**src/rtl/pc_fetch_ctrl.sv**
```systemverilog
// pc_fetch_ctrl
// Instruction-fetch controller. It owns the fetch PC, issues one
// instruction-memory request at a time and hands each returned word to the
// IF/ID stage together with the incremented PC of its fetch address.
// Jump/branch redirects are honoured in every state. A redirect that arrives
// while a request is still outstanding is parked until the memory answers, and
// the stale word is then discarded.
//
// Ports
//   clk            rising-edge clock
//   reset_n        asynchronous active-low reset
//   pc             current fetch PC (feeds the external sequential incrementer)
//   pc_plus        pc+1 returned combinationally by the incrementer
//   stall          IF/ID cannot accept an instruction this cycle
//   branch_taken   branch redirect request, target in branch_target
//   jump           jump redirect request, target in jump_target (wins over branch)
//   imem_req       instruction-memory request, address imem_addr (= pc)
//   imem_ack       memory completion, word in imem_data
//   instr_valid    instruction presented to IF/ID in instr / instr_pc_plus
module pc_fetch_ctrl #(
  parameter int               CSIZE    = 31,
  parameter logic [CSIZE:0]   RESET_PC = '0
) (
  input  logic             clk,
  input  logic             reset_n,
  output logic [CSIZE:0]   pc,
  input  logic [CSIZE:0]   pc_plus,
  input  logic             stall,
  input  logic             branch_taken,
  input  logic [CSIZE:0]   branch_target,
  input  logic             jump,
  input  logic [CSIZE:0]   jump_target,
  output logic             imem_req,
  output logic [CSIZE:0]   imem_addr,
  input  logic             imem_ack,
  input  logic [CSIZE:0]   imem_data,
  output logic             instr_valid,
  output logic [CSIZE:0]   instr,
  output logic [CSIZE:0]   instr_pc_plus
);

  typedef enum logic [1:0] {
    IDLE = 2'd0,
    REQ  = 2'd1,
    HOLD = 2'd2
  } state_t;

  state_t         state;
  state_t         state_next;

  logic           redirect;
  logic [CSIZE:0] redirect_target;

  logic           pend_valid;
  logic [CSIZE:0] pend_target;

  logic [CSIZE:0] pc_next;
  logic           pend_valid_next;
  logic [CSIZE:0] pend_target_next;
  logic           instr_valid_next;
  logic [CSIZE:0] instr_next;
  logic [CSIZE:0] instr_pc_plus_next;

  // Jump has priority over a taken branch when both are requested together.
  always_comb begin
    redirect        = jump | branch_taken;
    redirect_target = jump ? jump_target : branch_target;
  end

  // State register.
  always_ff @(posedge clk or negedge reset_n) begin
    if (!reset_n) begin
      state <= IDLE;
    end else begin
      state <= state_next;
    end
  end

  // Next-state logic. HOLD is only entered for a word that will really be
  // delivered, i.e. no redirect is current or parked when the ack arrives.
  always_comb begin
    state_next = state;
    case (state)
      IDLE: state_next = REQ;
      REQ: begin
        if (imem_ack && !redirect && !pend_valid && stall) begin
          state_next = HOLD;
        end
      end
      HOLD: begin
        if (redirect || !stall) begin
          state_next = REQ;
        end
      end
      default: state_next = IDLE;
    endcase
  end

  // Output logic: memory is only requested in REQ; the address is always the
  // PC, which never moves while a request is outstanding.
  always_comb begin
    imem_req  = (state == REQ);
    imem_addr = pc;
  end

  // Datapath next values. instr_valid defaults low so each accepted word is
  // presented for exactly one cycle unless it is being held for a stalled
  // IF/ID. A same-cycle redirect overrides a parked one when the ack lands.
  always_comb begin
    pc_next            = pc;
    pend_valid_next    = pend_valid;
    pend_target_next   = pend_target;
    instr_valid_next   = 1'b0;
    instr_next         = instr;
    instr_pc_plus_next = instr_pc_plus;
    case (state)
      IDLE: begin
        pend_valid_next = 1'b0;
        if (redirect) begin
          pc_next = redirect_target;
        end
      end
      REQ: begin
        if (imem_ack) begin
          if (redirect) begin
            pc_next         = redirect_target;
            pend_valid_next = 1'b0;
          end else if (pend_valid) begin
            pc_next         = pend_target;
            pend_valid_next = 1'b0;
          end else begin
            instr_valid_next   = 1'b1;
            instr_next         = imem_data;
            instr_pc_plus_next = pc_plus;
            if (!stall) begin
              pc_next = pc_plus;
            end
          end
        end else if (redirect) begin
          pend_valid_next  = 1'b1;
          pend_target_next = redirect_target;
        end
      end
      HOLD: begin
        if (redirect) begin
          pc_next = redirect_target;
        end else if (!stall) begin
          pc_next = pc_plus;
        end else begin
          instr_valid_next = 1'b1;
        end
      end
      default: begin
        pend_valid_next = 1'b0;
      end
    endcase
  end

  // Datapath registers.
  always_ff @(posedge clk or negedge reset_n) begin
    if (!reset_n) begin
      pc            <= RESET_PC;
      pend_valid    <= 1'b0;
      pend_target   <= '0;
      instr_valid   <= 1'b0;
      instr         <= '0;
      instr_pc_plus <= '0;
    end else begin
      pc            <= pc_next;
      pend_valid    <= pend_valid_next;
      pend_target   <= pend_target_next;
      instr_valid   <= instr_valid_next;
      instr         <= instr_next;
      instr_pc_plus <= instr_pc_plus_next;
    end
  end

endmodule

```
**config.mk**
```make
export PLATFORM = ihp-sg13g2
export DESIGN_NAME = pc_fetch_ctrl
export DESIGN_NICKNAME = d
export VERILOG_FILES = /design/src/rtl/pc_fetch_ctrl.sv
export SDC_FILE = /design/constraint.sdc
export NUM_CORES = 1
export LEC_CHECK = 0
export BUFFER_PORTS_ARGS = -buffer_cell sg13g2_buf_2
export CORE_MARGIN = 20
export CORE_UTILIZATION = 51
export DETAILED_ROUTE_END_ITERATION = 6
export GPL_TIMING_DRIVEN = 0
export PLACE_DENSITY = 0.79
export SLEW_MARGIN = 10
export SYNTH_ARGS = -nofsm -noshare
export SYNTH_HDL_FRONTEND = slang
export SYNTH_SLANG_ARGS = --single-unit
```
**constraint.sdc**
```tcl
create_clock -name clk -period 1.01 [get_ports clk]
set_input_delay 0.0505 -clock clk [delete_from_list [all_inputs] [get_ports clk]]
set_output_delay 0.0505 -clock clk [all_outputs]
set_load 0.01 [all_outputs]
```
==> results of run 1 <==
[kinds of logic after synthesis]
kind of cell    count (synthesis)  synth area share
simple gates                  176             0.122
buf+inv                       123             0.109
mux                            64            0.0944
flops                         132             0.526
compound gates                169             0.149
[worst register-to-register path: cells and delay by family, from the launching register on]
kind | cells | stage delay (ps)
and+or+nand+nor | 2 | 150
DFF | 1 | 210
buffers and inverters | 6 | 520
muxes | 1 | 180
[through the flow]
| stage | cells | util | setup slack (ps) | TNS (ps) | total power [µW] |
|---|---|---|---|---|---|
| 2_1_floorplan | 664 | - | 76.6 | 0 | 10200 |
| 3_3_place_gp | 925 | 0.626 | -940 | -118200 | 11600 |
| 3_5_place_dp | 1001 | 0.649 | -610 | -54870 | 11800 |
| 4_1_cts | 1204 | 0.873 | -125 | -6610 | 19200 |
| 5_1_grt | 1211 | 0.886 | -242 | -20960 | 20300 |
| 6_report | 1211 | 0.886 | -201 | -13110 | 19800 |
[Yosys cell counts]
library cell  instances
nand2b_2              2
nand3_1               1
or2_1                 1
nor2b_1              66
a21oi_1              66
and3_1                1
dfrbpq_1            132
buf_1                39
nand2b_1              1
a221oi_1             32
buf_4                20
buf_8                19
o21ai_1               3
buf_2                10
nor3_1               32
nor2_1               66
buf_16                1
a22oi_1              65
a21o_1                3
nand2_1               3
and2_1                1
inv_1                34
mux2_1               64
nor4_1                1
nor3_2                1
[metal layers]
| metal | vias up | wire length [µm] | track usage |
|---|---|---|---|
| Metal4 | 8 | 4150 | 0.0102 |
| Metal2 | 3960 | 23800 | 0.404 |
| Metal3 | 530 | 19200 | 0.221 |
| Metal1 | 3531 | - | - |
| Metal5 | - | 46 | 0 |
[worst max-delay path by stage]
stage / startpoint / to / slack [ps] / cells after the start
after floorplan: state[1]$_DFFE_PN0P_ / imem_addr[10]$_DFFE_PN0P_ / 80 / 7
after global placement: reset_n / instr[14]$_DFFE_PN0P_ / -940 / 1
after detailed placement: jump / instr_pc_plus[27]$_DFFE_PN0P_ / -610 / 10
after CTS: state[1]$_DFFE_PN0P_ / imem_addr[11]$_DFFE_PN0P_ / -120 / 8
after global routing: state[1]$_DFFE_PN0P_ / instr[6]$_DFFE_PN0P_ / -240 / 9
final: state[1]$_DFFE_PN0P_ / instr[6]$_DFFE_PN0P_ / -200 / 9
[flip-flops by register name, summed over array words and instances, names as in the netlist]
signal / flops
imem_addr: 32
instr: 32
instr_pc_plus: 32
pend_target: 32
state: 2
instr_valid: 1
pend_valid: 1
[power groups by stage]
stage	registers, µW	logic, µW	clock network [µW]
after floorplan	8950	1230	0
after global placement	8850	2780	0
after detailed placement	8870	2920	0
after CTS	8860	3690	6670
after global routing	9010	4240	7050
final	8960	4030	6830
[area by class of cell]
cell class,count,share of cell area
Clock inverter,4,0.00105
Multi-Input combinational cell,409,0.229
Timing Repair Buffer,495,0.309
Buffer,88,0.0686
Sequential cell,132,0.312
Clock buffer,49,0.0724
Inverter,34,0.00891
[timing repair]
action,in CTS,in global routing
gates resized for setup,178,33
hold buffers,131,0
hold endpoints to repair,131,0
setup buffers,19,9
pin swaps,41,24
setup endpoints to repair,123,128
==> reports/metrics.csv, run 1 <==
metric;value;unit
Net Count, Synth;798;
unrepaired setup endpoints after global routing;yes;
largest net degree at the start of global routing;17;
GR Overflow Total;0;
DPL Wire Length;28.1;mm
Syn Std Cell Area;0.0123;mm²
net switching power;4510;µW
mean post-synth cell area;18.5;µm²
Iter 0 DRT Violations;745;
Final Instance Area;0.0208;mm²
register area;0.00647;mm²
Slew Viols, Final;0;
Max clock buf depth;3;
final net count;1343;
Comb power frac;0.203;
drt pass-1 iters;5;
Post-route DRC;0;
largest cells by area after synthesis;dfrbpq_1 (53%), mux2_1 (9.4%), a22oi_1 (5.7%), a21oi_1 (4.9%), nor2b_1 (4.9%);
Tmin final;1210;ps
Syn. warnings;1;
routability-driven placement congestion ratio;0.642;
antenna cells;0;
Final Setup Violations;127;
part of the cycle the worst path needs;1.20;
Fin. Hold Viols;1;
# port buffers;261;
Worst path max stage delay;210;ps
clk slew on worst S/H paths;30;ps
hold endpoint;imem_addr[25]$_DFFE_PN0P_;
Clock Latency Late Sink;380;ps
crit path max-delay cell type;dfrbpq_2;
initial antenna violation count;0;
Cell Chain, Critical Path;buf_1 -> nor2_2 -> nand3_1 -> buf_4 -> buf_16 -> buf_16 -> buf_16 -> buf_16 -> mux2_1;
Clk pwr share;0.344;
Hold Path Origin;branch_target[25];
fmax;825;MHz
Max Fanout on Critical Path;8;
Vert. Die Dim;195;µm
row count;40;
first-pass GRT wire length;65.0;mm
total die area;0.0381;mm²
commonest non-fill, non-tap cell in the layout;buf_2;
Reg2Reg Setup Slack;-200;ps
Setup CP Type;flip-flop to flip-flop;
H-tree levels;5;
relative slew slack;0.877;
top-area cell type share of the netlist area;0.526;
via count;8029;
tap cells;0;
CP required;1240;ps
top-level I/O count;264;
WP buf/inv;6;
vias in the first global route;7821;
Post-DRT Antenna Nets;0;
CP delay by family, top;buffers and inverters;
share of layout cells above drive strength 1;0.384;
clock root buffer;buf_8;
Routed WL per cell;39.0;µm
post-synthesis cell type count;25;
Top cell by count, worst path;buf_16;
core area;0.0234;mm²
detail-routed via count per cell;6.63;
die width;195;µm
Hold Path Depth;4;
biggest area consumer among synthesized cells;dfrbpq_1;
clock tree from TritonCTS;built;
hold_ws;-0.528;ps
number of synthesized register bits;132;
worst clock skew;8.87;ps
CTS sink count;132;
Hold Path Class;primary input to flip-flop;
Least-Margin Pin Slew;308;ps
outcome;finished with violations;
power per cell area;954;mW/mm²
P_leak;0.445;µW
RR Endpoint;instr[6]$_DFFE_PN0P_;
Worst setup SP type;flip-flop;
critical path arrival;1440;ps
Num CTS Buffers;49;
Cell Area, Placed;0.0152;mm²
sequential-to-total area share from yosys stat;0.526;
worst r2r path cells;9;
Max VDD drop;0.0269;V
Seq pwr share;0.452;
Int Pwr;15300;µW
switch share;0.228;
WL final;47.2;mm
failing checks;negative hold slack, max-fanout violations, negative setup slack;
Initial Utilization;0.525;
GRT Util Overall;0.153;
max-fanout violation count;1;
final setup margin;-201;ps
area of the multi-input gates;0.00475;mm²
synthesis-to-finish area growth;68.8;%
max cap viols;0;
worst reg2reg startpoint;state[1]$_DFFE_PN0P_;
CP Capture Type;flip-flop;
filler cell count;621;
Mapped Cells;664;
most frequent cells in the layout;buf_2 (269), dlygate4sd3_1 (131), dfrbpq_1 (130), buf_1 (97), buf_8 (71);
No activity file was read; power rests on OpenSTA's default activity.
==> inputs of run 2 (changes only) <==
CELL_PAD_IN_SITES_DETAIL_PLACEMENT = 1   (was default)
CELL_PAD_IN_SITES_GLOBAL_PLACEMENT = 2   (was default)
CORE_UTILIZATION = 33   (was 51)
==> run 2 against run 1 <==
Compared with the run above: the run ends with max-fanout violations, negative setup slack unresolved; via count is 9.6% lower; register-to-register slack improved by 40 ps; final area grew 1.8%; die area grew 42%; sequential cell count did not move; clock skew rose by 0.78 ps; critical endpoint is now imem_addr[13]$_DFFE_PN0P_; worst hold slack gained 81 ps; final cell count rose by 0.91%; combinational power about the same; total power fell by 0.40%; sequential share of layout area shrank 0.55 points; first-iteration DRC count fell by 46%.
==> reports/metrics.csv, run 2 (synthesized netlist as in run 1, its figures left out) <==
metric;value;unit
part of the cycle the worst path needs;1.16;
Metal3 Use GR;0.167;
Fin. Hold Viols;0;
Slew Viols, Final;0;
WP buf/inv;5;
final setup margin;-164;ps
critical path arrival;1410;ps
register area;0.00647;mm²
P_leak;1.08;µW
worst reg2reg startpoint;state[0]$_DFFE_PN0P_;
Final Instance Area;0.0211;mm²
area of the multi-input gates;0.00474;mm²
Metal3 WL;19.8;mm
Setup CP Type;flip-flop to flip-flop;
WL final;46.8;mm
clock root buffer;buf_8;
core area;0.0364;mm²
first-pass GRT wire length;66.4;mm
CP required;1240;ps
failing checks;max-fanout violations, negative setup slack;
outcome;finished with violations;
max-fanout violation count;1;
Least-Margin Pin Slew;285;ps
Worst path depth;9;
crit path max-delay cell type;dfrbpq_2;
CP Capture Type;flip-flop;
Num CTS Buffers;49;
Metal2 wire length;25.9;mm
Hold Path Class;primary input to asynchronous set/reset pin;
relative slew slack;0.886;
Max Fanout on Critical Path;8;
GR Util Metal2;0.277;
total power;19700;µW
initial antenna violation count;0;
clock tree from TritonCTS;built;
CTS sink count;132;
Top cell by count, worst path;buf_8;
Reg2Reg Setup Slack;-160;ps
Cell Area, Placed;0.0152;mm²
power per cell area;934;mW/mm²
GRT Util Overall;0.109;
antenna cells;0;
Worst setup SP type;flip-flop;
crit path from;state[0]$_DFFE_PN0P_;
GR Overflow Total;0;
Max VDD drop;0.0161;V
H-tree levels;5;
Metal4 Usage GRT;0.00626;
Cell Chain, Critical Path;buf_1 -> nor4_2 -> a21o_1 -> buf_8 -> buf_16 -> buf_8 -> buf_8 -> a221oi_1 -> a22oi_1;
Place WS;-776;ps
# port buffers;261;
setup_tns;-11570;ps
share of layout cells above drive strength 1;0.390;
final net count;1354;
unrepaired setup endpoints after global routing;yes;
Iter 0 DRT Violations;400;
CP delay by family, top;buffers and inverters;
tap cells;0;
most used routing layer in global routing;Metal2;
drt pass-1 iters;4;
Final Setup Violations;128;
synthesis-to-finish area growth;71.8;%
worst clock skew;9.65;ps
DPL Wire Length;32.3;mm
Post-route DRC;0;
die width;233;µm
total die area;0.0543;mm²
commonest non-fill, non-tap cell in the layout;buf_2;
via count;7257;
most frequent cells in the layout;buf_2 (272), dlygate4sd3_1 (131), dfrbpq_1 (131), buf_1 (96), buf_8 (72);
Initial Utilization;0.338;
filler cell count;2241;
row count;50;
top-level I/O count;264;
Tmin final;1170;ps
worst r2r path cells;9;
Clock Latency Late Sink;370;ps
clk slew on worst S/H paths;30;ps
vias in the first global route;7936;
dpl cells;999;
Worst path max stage delay;210;ps
Vert. Die Dim;233;µm
Routed WL per cell;38.3;µm
largest net degree at the start of global routing;17;
detail-routed via count per cell;5.94;
routability-driven placement congestion ratio;0.573;
Post-DRT Antenna Nets;0;
Metal4 routed WL;1.10;mm
Non-Filler Instances;1222;
fmax;852;MHz
max cap viols;0;
Max clock buf depth;3;
-- run 2: area by class of cell --
| cell class | instances | share of cell area |
|---|---|---|
| Clock inverter | 4 | 0.00103 |
| Buffer | 89 | 0.0716 |
| Multi-Input combinational cell | 409 | 0.224 |
| Timing Repair Buffer | 505 | 0.317 |
| Clock buffer | 49 | 0.0712 |
| Sequential cell | 132 | 0.306 |
| Inverter | 34 | 0.00884 |
-- run 2: path summary, 6_finish.rpt --
| check | end |
|---|---|
| max in group asynchronous | instr[26]$_DFFE_PN0P_ |
| hold reg to reg | pend_target[18]$_DFFE_PN0P_ |
| hold / removal | pend_target[25]$_DFFE_PN0P_ |
| setup reg to reg | imem_addr[13]$_DFFE_PN0P_ |
| min in group clk | imem_addr[27]$_DFFE_PN0P_ |
| setup / recovery | imem_addr[13]$_DFFE_PN0P_ |
-- run 2: per-layer routing --
metal | share of wire | up-vias
Metal1 | - | 3557
Metal2 | 0.55 | 3577
Metal3 | 0.42 | 119
Metal4 | 0.024 | 4
Metal5 | 0.000064 | -
-- run 2: report_power, final --
| group | internal (µW) | switching, µW |
|---|---|---|
| logic | 2250 | 1750 |
| clock network | 4700 | 2120 |
| registers | 8390 | 519 |
| total | 15300 | 4390 |
-- run 2: what timing repair did --
item,4_1_cts,5_1_grt
hold buffers,131,0
endpoints found under the hold margin,130,0
setup buffers,20,19
gates resized for setup,181,44
endpoints found under the setup margin,126,128
pin swaps,41,10
-- run 2: per-stage QoR --
stage               utilization  hold slack [ps]
global route              0.581             69.3
detailed placement        0.418              247
global placement          0.403              244
floorplan                     -              148
finish                    0.581             80.3
CTS                       0.566             57.1
==> inputs of run 3 (changes only) <==
==> constraint.sdc (replaced) <==
create_clock -name clk -period 1.01 [get_ports clk]
set_input_delay 0.101 -clock clk [delete_from_list [all_inputs] [get_ports clk]]
set_output_delay 0.101 -clock clk [all_outputs]
set_load 0.01 [all_outputs]
==> run 3 against run 2 <==
Compared with the run above: the flow still finishes with violations (max-fanout violations, negative setup slack); final area decreased by 2.2%; utilization is 1.3 points lower; total power down 0.98%; final cell count down 2.0%; largest cell class unchanged; clock-buffer cell count is the same; setup slack worse by 7.3 ps; die area stayed put; register-to-register slack about the same; global-route usage fell by 0.30 points; largest power group unchanged.
==> reports/metrics.csv, run 3 (synthesized netlist as in run 1, its figures left out) <==
metric;value;unit
largest net degree at the start of global routing;17;
setup_tns;-10710;ps
clock tree from TritonCTS;built;
fmax;847;MHz
register area;0.00647;mm²
Hold Path Origin;branch_target[22];
Cell Area, Placed;0.0152;mm²
Initial Utilization;0.338;
crit path from;state[1]$_DFFE_PN0P_;
top-level I/O count;264;
initial antenna violation count;0;
H-tree levels;5;
Post-DRT Antenna Nets;0;
final net count;1329;
first-pass GRT wire length;64.5;mm
most used routing layer in global routing;Metal2;
tap cells;0;
Final Instance Area;0.0207;mm²
outcome;finished with violations;
CP Capture Type;flip-flop;
Worst setup SP type;flip-flop;
worst r2r path cells;8;
failing checks;max-fanout violations, negative setup slack;
Post-route DRC;0;
Hold Path Depth;4;
share of layout cells above drive strength 1;0.393;
Tmin final;1180;ps
worst reg2reg startpoint;state[1]$_DFFE_PN0P_;
Setup CP Type;flip-flop to flip-flop;
Final Setup Violations;120;
row count;50;
via count;7083;
Metal4 Usage GRT;0.00289;
GR Util Metal2;0.268;
Worst path depth;8;
total die area;0.0543;mm²
GRT Util Overall;0.106;
Top cell by count, worst path;buf_8;
fin util;0.568;
Routed WL per cell;37.4;µm
vias in the first global route;7800;
Clock Latency Late Sink;380;ps
clock root buffer;buf_8;
Max Fanout on Critical Path;8;
Hold Path Class;primary input to flip-flop;
Num CTS Buffers;49;
die width;233;µm
clk slew on worst S/H paths;30;ps
critical path arrival;1400;ps
power per cell area;946;mW/mm²
worst clock skew;18.3;ps
Worst path max stage delay;180;ps
detail-routed via count per cell;5.92;
# port buffers;261;
relative slew slack;0.892;
CP delay by family, top;buffers and inverters;
commonest non-fill, non-tap cell in the layout;buf_2;
GR Overflow Total;0;
Reg2Reg Setup Slack;-170;ps
most frequent cells in the layout;buf_2 (272), dfrbpq_1 (131), dlygate4sd3_1 (110), buf_1 (96), buf_8 (68);
unrepaired setup endpoints after global routing;yes;
synthesis-to-finish area growth;67.9;%
dpl cells;999;
Place WS;-827;ps
Cell Chain, Critical Path;buf_8 -> nand2b_2 -> o21ai_1 -> buf_4 -> buf_8 -> buf_16 -> a221oi_1 -> a22oi_1;
Least-Margin Pin Slew;270;ps
DPL Wire Length;32.3;mm
final setup margin;-171;ps
filler cell count;2255;
Metal3 Use GR;0.166;
drt pass-1 iters;4;
antenna cells;0;
Fin. Hold Viols;0;
routability-driven placement congestion ratio;0.573;
core area;0.0364;mm²
Non-Filler Instances;1197;
Max VDD drop;0.0169;V
max cap viols;0;
crit path max-delay cell type;dfrbpq_1;
area of the multi-input gates;0.00474;mm²
Max clock buf depth;3;
CTS sink count;132;
part of the cycle the worst path needs;1.17;
Iter 0 DRT Violations;345;
Vert. Die Dim;233;µm
Slew Viols, Final;0;
max-fanout violation count;1;
WP buf/inv;4;
CP required;1230;ps
P_leak;1.10;µW
WL final;44.8;mm
[run 3: cell count changes in the layout (fill, tap and decap cells not counted)]
cell and delta:
buf_4 +1, nor2_2 -2, nor2_1 +2, buf_16 -1, buf_8 -4, dlygate4sd3_1 -21
[run 3: tightest hold or removal path, delay by kind of cell]
family          cells  cell delay, ps
buf+inv             1              60
compound gates      2             120
simple gates        1              70
[run 3: per-stage QoR]
stage	hold WS, ps	power (µW)
2_1_floorplan	198	10200
5_1_grt	-44.5	20300
4_1_cts	0.423	19400
3_3_place_gp	291	11700
6_report	13.3	19500
3_5_place_dp	297	11900
[run 3: area by class of cell]
| type | instances | share of cell area |
|---|---|---|
| multi-input cells | 409 | 0.229 |
| flip-flops and latches | 132 | 0.313 |
| clock buffers | 49 | 0.0728 |
| plain buffers | 89 | 0.0743 |
| clock inverters | 4 | 0.00105 |
| repair buffers | 480 | 0.300 |
| inverters | 34 | 0.00905 |
[run 3: per-layer routing]
metal	routed length, µm	vias up
Metal4	759	2
Metal3	19600	102
Metal5	7	-
Metal2	24500	3470
Metal1	-	3509
[run 3: what timing repair did]
item | CTS | global route
endpoints found under the setup margin | 126 | 128
endpoints found under the hold margin | 127 | 0
setup buffers | 20 | 15
resized for setup | 182 | 36
hold buffers | 110 | 0
pin swaps | 41 | 11
[run 3: report_power, final]
group / internal, µW / switching (µW)
Clock: 4700 / 2070
Sequential: 8390 / 494
Combinational: 2190 / 1690
Total: 15300 / 4260
[run 3: final timing paths]
kind,endpoint
setup / recovery,imem_addr[10]$_DFFE_PN0P_
hold / removal,imem_addr[22]$_DFFE_PN0P_
setup reg to reg,imem_addr[10]$_DFFE_PN0P_
hold reg to reg,pend_target[19]$_DFFE_PN0P_
max in group asynchronous,imem_addr[29]$_DFFE_PN0P_
min in group asynchronous,pend_target[25]$_DFFE_PN0P_
